## config.mk

```make
export PLATFORM = ihp-sg13g2
export DESIGN_NAME = bin2bcd_seq_flat
export DESIGN_NICKNAME = d
export VERILOG_FILES = /design/src/rtl/bin2bcd_seq_if.sv /design/src/rtl/bin2bcd_seq.sv /design/src/flat_wrapper.sv
export SDC_FILE = /design/constraint.sdc
export NUM_CORES = 1
export LEC_CHECK = 0
export BUFFER_PORTS_ARGS = -buffer_cell sg13g2_buf_2
export CAP_MARGIN = 40
export CORE_MARGIN = 22
export CORE_UTILIZATION = 58
export DETAILED_ROUTE_END_ITERATION = 6
export GPL_TIMING_DRIVEN = 0
export HOLD_SLACK_MARGIN = 0.15
export PLACE_DENSITY = 0.9
export SYNTH_ARGS = -nofsm -noshare
export SYNTH_HDL_FRONTEND = slang
export SYNTH_SLANG_ARGS = --single-unit
```

## constraint.sdc

```tcl
create_clock -name clk -period 3.74 [get_ports clk]
set_input_delay 0.748 -clock clk [delete_from_list [all_inputs] [get_ports clk]]
set_output_delay 0.748 -clock clk [all_outputs]
set_load 0.005 [all_outputs]
```

## src/rtl/bin2bcd_seq_if.sv

```systemverilog
// Conversion bus for bin2bcd_seq: load/operand in, handshake and BCD result out.
interface bin2bcd_seq_if #(
   parameter int BIN_WIDTH = 32,
   parameter int DIGITS    = 10
);
   logic                   load;
   logic [BIN_WIDTH-1:0]   binaryNumber;
   logic                   busy;
   logic                   done;
   logic [DIGITS-1:0][3:0] BinaryDecimal;
   logic                   overflow;
   logic                   negative;

   modport master (output load, binaryNumber,
                   input  busy, done, BinaryDecimal, overflow, negative);
   modport slave  (input  load, binaryNumber,
                   output busy, done, BinaryDecimal, overflow, negative);
endinterface

```

## src/rtl/bin2bcd_seq.sv

```systemverilog
// Sequential double-dabble binary-to-BCD converter, one input bit per clock.
// Optional two's-complement input when BIN2BCD_SIGNED_INPUT_EN is defined.
module bin2bcd_seq #(
   parameter int BIN_WIDTH = 32,
   parameter int DIGITS    = 10
) (
   input  logic         clk,
   input  logic         rst,
   bin2bcd_seq_if.slave bus
);
   localparam int AW = DIGITS * 4;
   localparam int CW = $clog2(BIN_WIDTH);

   typedef enum logic {IDLE, SHIFT} state_t;

   state_t                 r_state, w_next;
   logic [BIN_WIDTH-1:0]   r_sr;
   logic [AW-1:0]          r_acc;
   logic [CW-1:0]          r_cnt;
   logic                   r_ovf_stk;
   logic                   r_busy, r_done, r_ovf;
   logic [DIGITS-1:0][3:0] r_bcd;
   logic [BIN_WIDTH-1:0]   w_mag;
   logic [AW-1:0]          w_adj;
   logic [AW-1:0]          w_shift;
   logic                   w_top;

`ifdef BIN2BCD_SIGNED_INPUT_EN
   logic w_sign, r_sign, r_neg;
   assign w_sign = bus.binaryNumber[BIN_WIDTH-1];
   assign w_mag  = w_sign ? (~bus.binaryNumber + {{(BIN_WIDTH-1){1'b0}}, 1'b1})
                          : bus.binaryNumber;

   always_ff @(posedge clk or posedge rst) begin
      if (rst) begin
         r_sign <= 1'b0;
         r_neg  <= 1'b0;
      end else if (bus.load) begin
         r_sign <= w_sign;
      end else if (r_state == SHIFT && r_cnt == '0) begin
         r_neg  <= r_sign;
      end
   end
   assign bus.negative = r_neg;
`else
   assign w_mag        = bus.binaryNumber;
   assign bus.negative = 1'b0;
`endif

   // Per-digit +3 correction; digits are independent, no inter-digit carry.
   for (genvar d = 0; d < DIGITS; d++) begin : g_adj
      assign w_adj[d*4 +: 4] = (r_acc[d*4 +: 4] >= 4'd5) ? r_acc[d*4 +: 4] + 4'd3
                                                          : r_acc[d*4 +: 4];
   end

   assign w_top   = w_adj[AW-1];
   assign w_shift = {w_adj[AW-2:0], r_sr[BIN_WIDTH-1]};

   always_ff @(posedge clk or posedge rst) begin
      if (rst) r_state <= IDLE;
      else     r_state <= w_next;
   end

   always_comb begin
      w_next = r_state;
      if (bus.load)                              w_next = SHIFT;
      else if (r_state == SHIFT && r_cnt == '0)  w_next = IDLE;
   end

   always_ff @(posedge clk or posedge rst) begin
      if (rst) begin
         r_sr      <= '0;
         r_acc     <= '0;
         r_cnt     <= '0;
         r_ovf_stk <= 1'b0;
         r_busy    <= 1'b0;
         r_done    <= 1'b0;
         r_ovf     <= 1'b0;
         r_bcd     <= '0;
      end else if (bus.load) begin
         // A load in SHIFT simply restarts; the aborted result is discarded.
         r_sr      <= w_mag;
         r_acc     <= '0;
         r_ovf_stk <= 1'b0;
         r_cnt     <= CW'(BIN_WIDTH - 1);
         r_busy    <= 1'b1;
         r_done    <= 1'b0;
      end else begin
         r_done <= 1'b0;
         if (r_state == SHIFT) begin
            r_acc     <= w_shift;
            r_sr      <= {r_sr[BIN_WIDTH-2:0], 1'b0};
            r_cnt     <= r_cnt - 1'b1;
            r_ovf_stk <= r_ovf_stk | w_top;
            if (r_cnt == '0) begin
               r_bcd  <= w_shift;
               r_ovf  <= r_ovf_stk | w_top;
               r_busy <= 1'b0;
               r_done <= 1'b1;
            end
         end
      end
   end

   assign bus.busy          = r_busy;
   assign bus.done          = r_done;
   assign bus.overflow      = r_ovf;
   assign bus.BinaryDecimal = r_bcd;
endmodule

```

## src/flat_wrapper.sv

```systemverilog
// flat-port wrapper written by rule: the top's interface ports become plain ports
module bin2bcd_seq_flat 
#(
   parameter int BIN_WIDTH = 32,
   parameter int DIGITS    = 10
)
  (clk, rst, bus_load, bus_binaryNumber, bus_busy, bus_done, bus_BinaryDecimal, bus_overflow, bus_negative);
  bin2bcd_seq_if #(.BIN_WIDTH(BIN_WIDTH), .DIGITS(DIGITS)) bus_i ();
  input  logic clk;
  input  logic rst;
  input wire logic [$bits(bus_i.load)-1:0] bus_load;
  input wire logic [$bits(bus_i.binaryNumber)-1:0] bus_binaryNumber;
  output wire logic [$bits(bus_i.busy)-1:0] bus_busy;
  output wire logic [$bits(bus_i.done)-1:0] bus_done;
  output wire logic [$bits(bus_i.BinaryDecimal)-1:0] bus_BinaryDecimal;
  output wire logic [$bits(bus_i.overflow)-1:0] bus_overflow;
  output wire logic [$bits(bus_i.negative)-1:0] bus_negative;
  assign bus_i.load = bus_load;
  assign bus_i.binaryNumber = bus_binaryNumber;
  assign bus_busy = bus_i.busy;
  assign bus_done = bus_i.done;
  assign bus_BinaryDecimal = bus_i.BinaryDecimal;
  assign bus_overflow = bus_i.overflow;
  assign bus_negative = bus_i.negative;
  bin2bcd_seq #(.BIN_WIDTH(BIN_WIDTH), .DIGITS(DIGITS)) u_core (.clk(clk), .rst(rst), .bus(bus_i));
endmodule
```

==> metrics.txt, run 1 <==
number of buffers inserted by post-CTS setup repair=0; fraction of layout cells with a size suffix above 1=17.0%; clock slew at reported path FFs=0.03 ns; P_leak=440 nW; # resized after CTS=0; WP data required=4.03 ns; Final Hold Fails=0; ys flop type=dfrbpq_1; Gate Count Post-Synth=674; IR drop worst, VDD=2.87 mV; clk root buf=buf_4; DRT antenna net count=0; H-tree Lvls=5; crit path capture type=register; Core Rows=36; # nets final=911; CTS tree=done; post-synth top area cell=dfrbpq_1; Syn-to-layout area delta=19.5%; Final Max Tran Viols=0; max-fanout violation count=1; Crit Path Class=reg2reg; RSZ-0062 raised after global routing=false; register area share after synthesis=54.3%; CTS max path bufs=3; RD Place Congestion=0.536; Tapcells=0; HP Class=reg2reg; Post-Syn Area=10900 µm²; Clock Latency Late Sink=0.42 ns; syn_nets=709; routed len/inst=27.2 µm; design area=13000 µm²; Reg2Reg Depth=8; Synth Register Bits=121; post-synthesis cell type count=22; DRC=0; arrival time worst endpoint=1.87 ns; worst hold stages=2; DR vias/cell=6.56; min cycle time layout=1.59 ns; die footprint=32800 µm²; Num CTS Buffers=49; GRT overflow=0; Ys Warns=1; total track usage=9.86%; Clock Skew=0.00979 ns; port buffer count=76; Pre-Repair DR Iteration Count=5; Die Span X=181 µm; Cell Area, Placed=12100 µm²; vias in the first global route=5565; Max-cap violations=0; CP Launch Type=register; Die Y=181 µm; worst-margin pin slew=0.268 ns; Syn Area/Cell=16.2 µm²; Initial Util=58.6%; Top Ports=79; Synth top area share=54.3%; DP Wirelength=17700 µm; Synth area leaders=dfrbpq_1 (54%), o21ai_1 (10%), a21oi_1 (7.7%), nand2_1 (5.7%), buf_1 (3.7%); f_max=0.630 GHz; final setup fails=0; ant diodes=0; Final period util=42.4%; violated checks=max-fanout violations; initial DRC count=556; status=finished, violations left; via count=5777; power density cells=224 nW/µm²; initial antenna violation count=0; largest net degree at the start of global routing=17; Worst slew margin=89.3%; Crit Path Max Fanout=8; count of hold-fix buffers inserted at cts=0; hold slack=0.281 ns; Core ar.=18600 µm²; Routed WL=24000 µm; first-pass GRT wire length=37900 µm; clk sink count=121
## sequential cells by signal (all words and copies together) (netlist names)
name / count
u_core.bus.BinaryDecimal: 40
u_core.bus.busy: 1
u_core.bus.done: 1
u_core.bus.overflow: 1
u_core.r_acc: 40
u_core.r_cnt: 5
u_core.r_ovf_stk: 1
u_core.r_sr: 32
## placed cells by master (no fill, tap or decap)
cell type / count
a21oi_1: 93
a22oi_1: 30
and2_1: 41
buf_1: 130
buf_2: 93
buf_4: 36
buf_8: 19
dfrbpq_1: 121
inv_1: 13
inv_4: 1
mux2_1: 11
nand2_1: 86
nand3_1: 14
nor2_1: 31
nor2b_1: 1
nor4_2: 1
o21ai_1: 124
or2_1: 21
or3_1: 1
tielo: 1
xnor2_1: 3
xor2_1: 10
## cell type report
type,instances,area [µm²]
clock buffers,49,856
repair buffers,151,1230
flip-flops and latches,121,5930
multi-input cells,467,4270
clock inverters,7,38.1
plain buffers,78,668
inverters,7,43.5
tie cells,1,7.26
fillers,832,5580
## metal layers
layer / track usage (%) / up-vias / wire [µm]
Metal5: 0 / - / 21
Metal4: 0.601 / 5 / 2140
Metal3: 14.0 / 338 / 9870
Metal2: 26.4 / 2634 / 11900
Metal1: - / 2800 / -
## synthesized netlist by cell type (6+ instances only)
library cell / instances
a21oi_1: 93
a22oi_1: 30
and2_1: 41
buf_1: 55
buf_2: 17
dfrbpq_1: 121
inv_1: 6
mux2_1: 11
nand2_1: 86
nand3_1: 14
nor2_1: 31
o21ai_1: 124
or2_1: 21
xor2_1: 10
## power by group
| part | switching [mW] | internal [mW] | total (mW) |
|---|---|---|---|
| clock network | 0.387 | 0.639 | 1.03 |
| logic | 0.0641 | 0.0410 | 0.105 |
| registers | 0.0113 | 1.77 | 1.79 |
| total | 0.462 | 2.45 | 2.92 |
## cells by family (layout without fill, tap and decap cells)
family          Yosys count  in the layout  synth area share (%)
xor+xnor                 13             13                  1.73
buf+inv                  85            292                  6.52
mux                      11             11                  1.83
flops                   121            121                  54.3
other cells               1              1                0.0665
simple gates            196            196                  14.5
compound gates          247            247                  21.0
## metrics by stage
stage	total power [mW]	setup TNS (ns)	setup WS, ns	instances	util [%]
6_report	2.92	0	2.15	881	70.0
5_1_grt	3.00	0	2.03	881	70.0
4_1_cts	2.92	0	2.14	881	70.0
3_5_place_dp	1.91	0	1.81	825	65.2
3_3_place_gp	1.90	-0.337	-0.0131	750	62.3
2_1_floorplan	1.87	0	0.712	674	-
## critical path, cell delays in order (launching register included)
cell,delay [ns]
dfrbpq_1,0.20
buf_2,0.12
buf_2,0.10
buf_1,0.20
buf_2,0.15
buf_1,0.21
buf_2,0.16
buf_1,0.18
a21oi_1,0.12
## worst paths after layout
| kind | end | slack (ns) | start |
|---|---|---|---|
| setup / recovery | u_core.r_acc[10] | 2.15 | u_core.bus.busy |
| hold / removal | u_core.bus.BinaryDecimal[12] | 0.28 | u_core.bus.BinaryDecimal[12] |
| max in group asynchronous | u_core.bus.BinaryDecimal[27] | 2.29 | rst |
| hold reg to reg | u_core.bus.BinaryDecimal[12] | 0.28 | u_core.bus.BinaryDecimal[12] |
| setup reg to reg | u_core.r_acc[10] | 2.15 | u_core.bus.busy |
| min in group asynchronous | u_core.r_acc[29] | 0.86 | rst |
No activity file was read; power rests on OpenSTA's default activity.
==> run 2: changes to the inputs <==
- clock period: 3.74 -> 1.5 ns (I/O delays scaled with it)
==> run 2 against run 1 <==
The flow still finishes with violations (max-fanout violations). Total power increased to 2.5 times the previous value. Via count increased by 3.7%. Setup slack lost 2.1 ns. Worst hold slack worse by 0.11 ns. Critical path depth stayed put. Critical path type unchanged.
==> metrics.txt, run 2 (synthesized netlist as in run 1, its figures left out) <==
CTS max path bufs=3; Initial Util=58.6%; clock slew at reported path FFs=0.04 ns; via count=5988; final setup fails=0; Final Max Tran Viols=0; Reg-to-Reg End=u_core.bus.BinaryDecimal[4]; WP data required=1.79 ns; worst hold stages=4; f_max=0.708 GHz; HP Class=in2reg; wl on Metal2=12900 µm; Pre-Repair DR Iteration Count=4; DP Wirelength=17700 µm; # nets final=944; worst-margin pin slew=0.256 ns; design area=13600 µm²; Num CTS Buffers=49; setup_tns=0 ns; total track usage=10.6%; Core ar.=18600 µm²; Die Span X=181 µm; first-pass GRT wire length=40700 µm; WHS Endpoint=u_core.r_sr[14]; min cycle time layout=1.41 ns; DRT antenna net count=0; RD Place Congestion=0.542; Worst slew margin=89.8%; violated checks=max-fanout violations; routed len/inst=27.9 µm; Reg2Reg Setup Slack=0.09 ns; initial antenna violation count=0; sequential power share=60.6%; Metal3 wire len=10400 µm; DR vias/cell=6.55; Core Rows=36; CTS tree=done; Final Hold Fails=0; port buffer count=76; switching share of power=16.2%; internal power=6.17 mW; CP Launch Type=register; Routed WL=25500 µm; die footprint=32800 µm²; largest net degree at the start of global routing=17; arrival time worst endpoint=1.70 ns; Switch Pwr=1.19 mW; fraction of layout cells with a size suffix above 1=17.1%; power density cells=541 nW/µm²; Clock Latency Late Sink=0.43 ns; vias in the first global route=5895; crit path capture type=register; RSZ-0062 raised after global routing=false; GRT overflow=0; Tapcells=0; beginning of the worst hold path=bus_load; Layout Utilization=73.0%; max-fanout violation count=1; clk sink count=121; Clock Skew=0.0103 ns; Crit Path Class=reg2reg; ant diodes=0; number of buffers inserted by post-CTS setup repair=0; Crit Path Max Fanout=8; Final period util=94.2%; hold slack=0.174 ns; commonest non-fill, non-tap cell in the layout=buf_1; # fillers=779; clock network fraction of design power=35.1%; Cell Area, Placed=12200 µm²; DRC=0; Top Ports=79; wire length on Metal4=2190 µm; Max-cap violations=0; most frequent cells in the layout=buf_1 (126), o21ai_1 (124), dfrbpq_1 (121), buf_2 (98), a21oi_1 (93); worst flop-to-flop path startpoint=u_core.r_cnt[2]; clk root buf=buf_4; Die Y=181 µm; P_leak=424 nW; initial DRC count=457; IR drop worst, VDD=10.9 mV; H-tree Lvls=5; Syn-to-layout area delta=24.5%; status=finished, violations left; Reg2Reg Depth=8; Combinational Power Share=4.4%
run 2: cell count changes in the layout (fill, tap and decap cells not counted):
| cell | previous run | this run |
|---|---|---|
| dlygate4sd3_1 | 0 | 32 |
| buf_2 | 93 | 98 |
| buf_1 | 130 | 126 |
| inv_1 | 13 | 12 |
| inv_4 | 1 | 2 |
run 2: worst max-delay path, cell delays in order (launching register included):
cell and delay (ns):
dfrbpq_1 0.21, nor4_2 0.19, nand3_1 0.12, buf_4 0.13
buf_8 0.09, buf_2 0.14, buf_8 0.11, buf_1 0.16
o21ai_1 0.12
run 2: cell type report:
type / instances / area, µm² / share of cell area (%)
flip-flops and latches: 121 / 5930 / 43.6
multi-input cells: 467 / 4270 / 31.4
repair buffers: 184 / 1770 / 13.0
clock buffers: 49 / 856 / 6.30
plain buffers: 78 / 668 / 4.92
inverters: 7 / 49.0 / 0.361
clock inverters: 7 / 38.1 / 0.280
tie cells: 1 / 7.26 / 0.0534
run 2: through the flow:
step	std cells	setup slack, ns	total power, mW
after global placement	750	0.175	4.71
after global routing	914	0.000204	7.55
after CTS	914	0.00340	7.33
after detailed placement	826	-0.0897	4.75
final	914	0.0872	7.35
after floorplan	674	0.468	4.65
run 2: power groups by stage:
stage | registers, mW | logic (mW) | clock network [mW]
global placement | 4.49 | 0.221 | 0
floorplan | 4.49 | 0.160 | 0
global route | 4.46 | 0.355 | 2.74
finish | 4.45 | 0.323 | 2.58
detailed placement | 4.50 | 0.257 | 0
CTS | 4.45 | 0.311 | 2.57
run 2: routing by layer:
layer	global-route usage, %	share of wire [%]
Metal2	28.6	51
Metal3	14.8	41
Metal4	0.847	8.6
Metal5	0	0
run 2: worst max path at each step:
stage / from / to / slack, ns / depth (start not counted)
2_1_floorplan: rst / u_core.bus.BinaryDecimal[0] / 0.47 / 1
3_3_place_gp: rst / u_core.bus.BinaryDecimal[11] / 0.18 / 2
3_5_place_dp: u_core.bus.busy / u_core.r_acc[10] / -0.09 / 8
4_1_cts: u_core.r_cnt[0] / u_core.bus.BinaryDecimal[10] / 0.003 / 8
5_1_grt: u_core.bus.busy / u_core.bus.BinaryDecimal[6] / 0.0002 / 9
6_report: u_core.r_cnt[2] / u_core.bus.BinaryDecimal[4] / 0.09 / 8
run 2: repair_timing:
item                                    in CTS  in global routing
resized for setup                            2                  3
hold endpoints to repair                    32                  0
endpoints found under the setup margin       8                 16
pin swaps                                    0                  1
hold buffers                                32                  0
==> run 3: changes to the inputs <==
- CORE_ASPECT_RATIO: not set -> 0.6
- CORE_UTILIZATION: 58 -> 50
- PLACE_DENSITY: 0.9 -> 0.8
==> run 3 against run 2 <==
Setup slack lost 0.0055 ns. Worst hold slack got worse by 0.0046 ns. Global-route usage shrank 0.88 points. Critical endpoint is now u_core.r_acc[2]. First-iteration DRC count increased by 25%. The flow still finishes with violations (max-fanout violations). Critical path depth unchanged. Clock-buffer cell count is the same. Total power up 26%. Clock power grew 73%. Sequential power barely moved.
==> metrics.txt, run 3 (synthesized netlist as in run 1, its figures left out) <==
status=finished, violations left; violated checks=max-fanout violations; Cell Area, Placed=12200 µm²; worst hold stages=3; fraction of layout cells with a size suffix above 1=17.1%; first-pass GRT wire length=41700 µm; port buffer count=76; max-fanout violation count=1; Reg2Reg Setup Slack=0.08 ns; wire length on Metal4=1860 µm; vias in the first global route=5818; RSZ-0062 raised after global routing=false; clk root buf=buf_8; WP data required=1.74 ns; GRT overflow=0; CP Launch Type=register; ant diodes=0; setup_tns=0 ns; CTS tree=done; DRC=0; worst flop-to-flop path startpoint=u_core.bus.busy; H-tree Lvls=5; DR vias/cell=6.48; Final Max Tran Viols=0; most frequent cells in the layout=buf_1 (127), o21ai_1 (124), dfrbpq_1 (121), buf_2 (98), a21oi_1 (93); largest net degree at the start of global routing=17; via count=5921; Num CTS Buffers=49; Tapcells=0; wl on Metal2=13600 µm; Core ar.=21600 µm²; Crit Path Class=reg2reg; Reg2Reg Depth=8; CTS max path bufs=3; clock network fraction of design power=48.1%; Final period util=94.6%; total track usage=9.72%; Combinational Power Share=3.6%; IR drop worst, VDD=10.3 mV; Metal3 wire len=11600 µm; Clock Skew=0.00977 ns; initial DRC count=572; commonest non-fill, non-tap cell in the layout=buf_1; f_max=0.705 GHz; Crit Path Max Fanout=8; # fillers=1000; DP Wirelength=18900 µm; Top Ports=79; # nets final=944; min cycle time layout=1.42 ns; routed len/inst=29.7 µm; die footprint=37200 µm²; final setup fails=0; Die Y=158 µm; crit path capture type=register; Pre-Repair DR Iteration Count=4; design area=14200 µm²; sequential power share=48.3%; switching share of power=16.3%; worst-margin pin slew=0.319 ns; DRT antenna net count=0; Initial Util=50.5%; Die Span X=235 µm; RD Place Congestion=0.487; Switch Pwr=1.50 mW; Clock Latency Late Sink=0.37 ns; initial antenna violation count=0; Core Rows=30; arrival time worst endpoint=1.66 ns; number of buffers inserted by post-CTS setup repair=0; beginning of the worst hold path=bus_binaryNumber[18]; clk sink count=121; Routed WL=27100 µm; Layout Utilization=65.8%; internal power=7.75 mW; uppermost layer routed=Metal5; Worst slew margin=87.3%; Final Hold Fails=0; power density cells=651 nW/µm²; Syn-to-layout area delta=30.3%; HP Class=in2reg; Reg-to-Reg End=u_core.r_acc[2]; WHS Endpoint=u_core.r_sr[18]; P_leak=584 nW; clock slew at reported path FFs=0.02 ns; Max-cap violations=0
==> run 3: changes by cell type in the layout (fill, tap and decap cells not counted), sizes merged <==
| cell | before | now |
|---|---|---|
| buf | 279 | 280 |
| dlygate4sd3 | 32 | 31 |
==> run 3: worst max-delay path: stages (launching register included) <==
cell,delay (ns)
dfrbpq_1,0.19
buf_2,0.11
buf_2,0.12
buf_2,0.18
buf_2,0.14
buf_2,0.16
buf_2,0.14
buf_2,0.15
a21oi_1,0.09
==> run 3: metal layers <==
layer | up-vias | global-route usage [%]
Metal5 | - | 0
Metal4 | 15 | 0.338
Metal3 | 323 | 15.2
Metal2 | 2720 | 24.3
Metal1 | 2863 | -
==> run 3: cell type report <==
cell class              count  area [µm²]  share of cell area (%)
inverters                   7        49.0                   0.344
multi-input cells         467        4270                    30.0
flip-flops and latches    121        5930                    41.7
clock buffers              49        1500                    10.6
plain buffers              78         668                    4.69
tie cells                   1        7.26                  0.0510
clock inverters             7        38.1                   0.268
repair buffers            184        1760                    12.4
==> run 3: metrics by stage <==
step	worst slack [ns]	total power, mW	cells	hold slack [ns]
after floorplan	0.468	4.65	674	0.263
after global placement	0.130	4.72	750	0.271
after detailed placement	-0.135	4.76	827	0.276
after CTS	0.0492	9.24	914	0.151
after global routing	0.00890	9.46	914	0.154
final	0.0817	9.26	914	0.170
==> run 3: worst max path at each step <==
| stage | from | to | depth (start not counted) |
|---|---|---|---|
| after floorplan | rst | u_core.bus.BinaryDecimal[0] | 1 |
| after global placement | rst | u_core.bus.done | 2 |
| after detailed placement | u_core.bus.busy | u_core.r_acc[2] | 8 |
| after CTS | u_core.r_cnt[0] | u_core.bus.BinaryDecimal[23] | 7 |
| after global routing | u_core.bus.busy | u_core.r_sr[18] | 7 |
| final | u_core.bus.busy | u_core.r_acc[2] | 8 |
==> run 3: repair_timing <==
item,4_1_cts,5_1_grt
hold buffers,31,0
endpoints found under the hold margin,31,0
resized for setup,2,3
endpoints found under the setup margin,8,20
==> run 3: power groups by stage <==
stage               clock [mW]  sequential [mW]  combinational (mW)
finish                    4.46             4.47               0.330
global route              4.63             4.47               0.360
CTS                       4.45             4.47               0.316
detailed placement           0             4.50               0.261
global placement             0             4.50               0.225
floorplan                    0             4.49               0.160
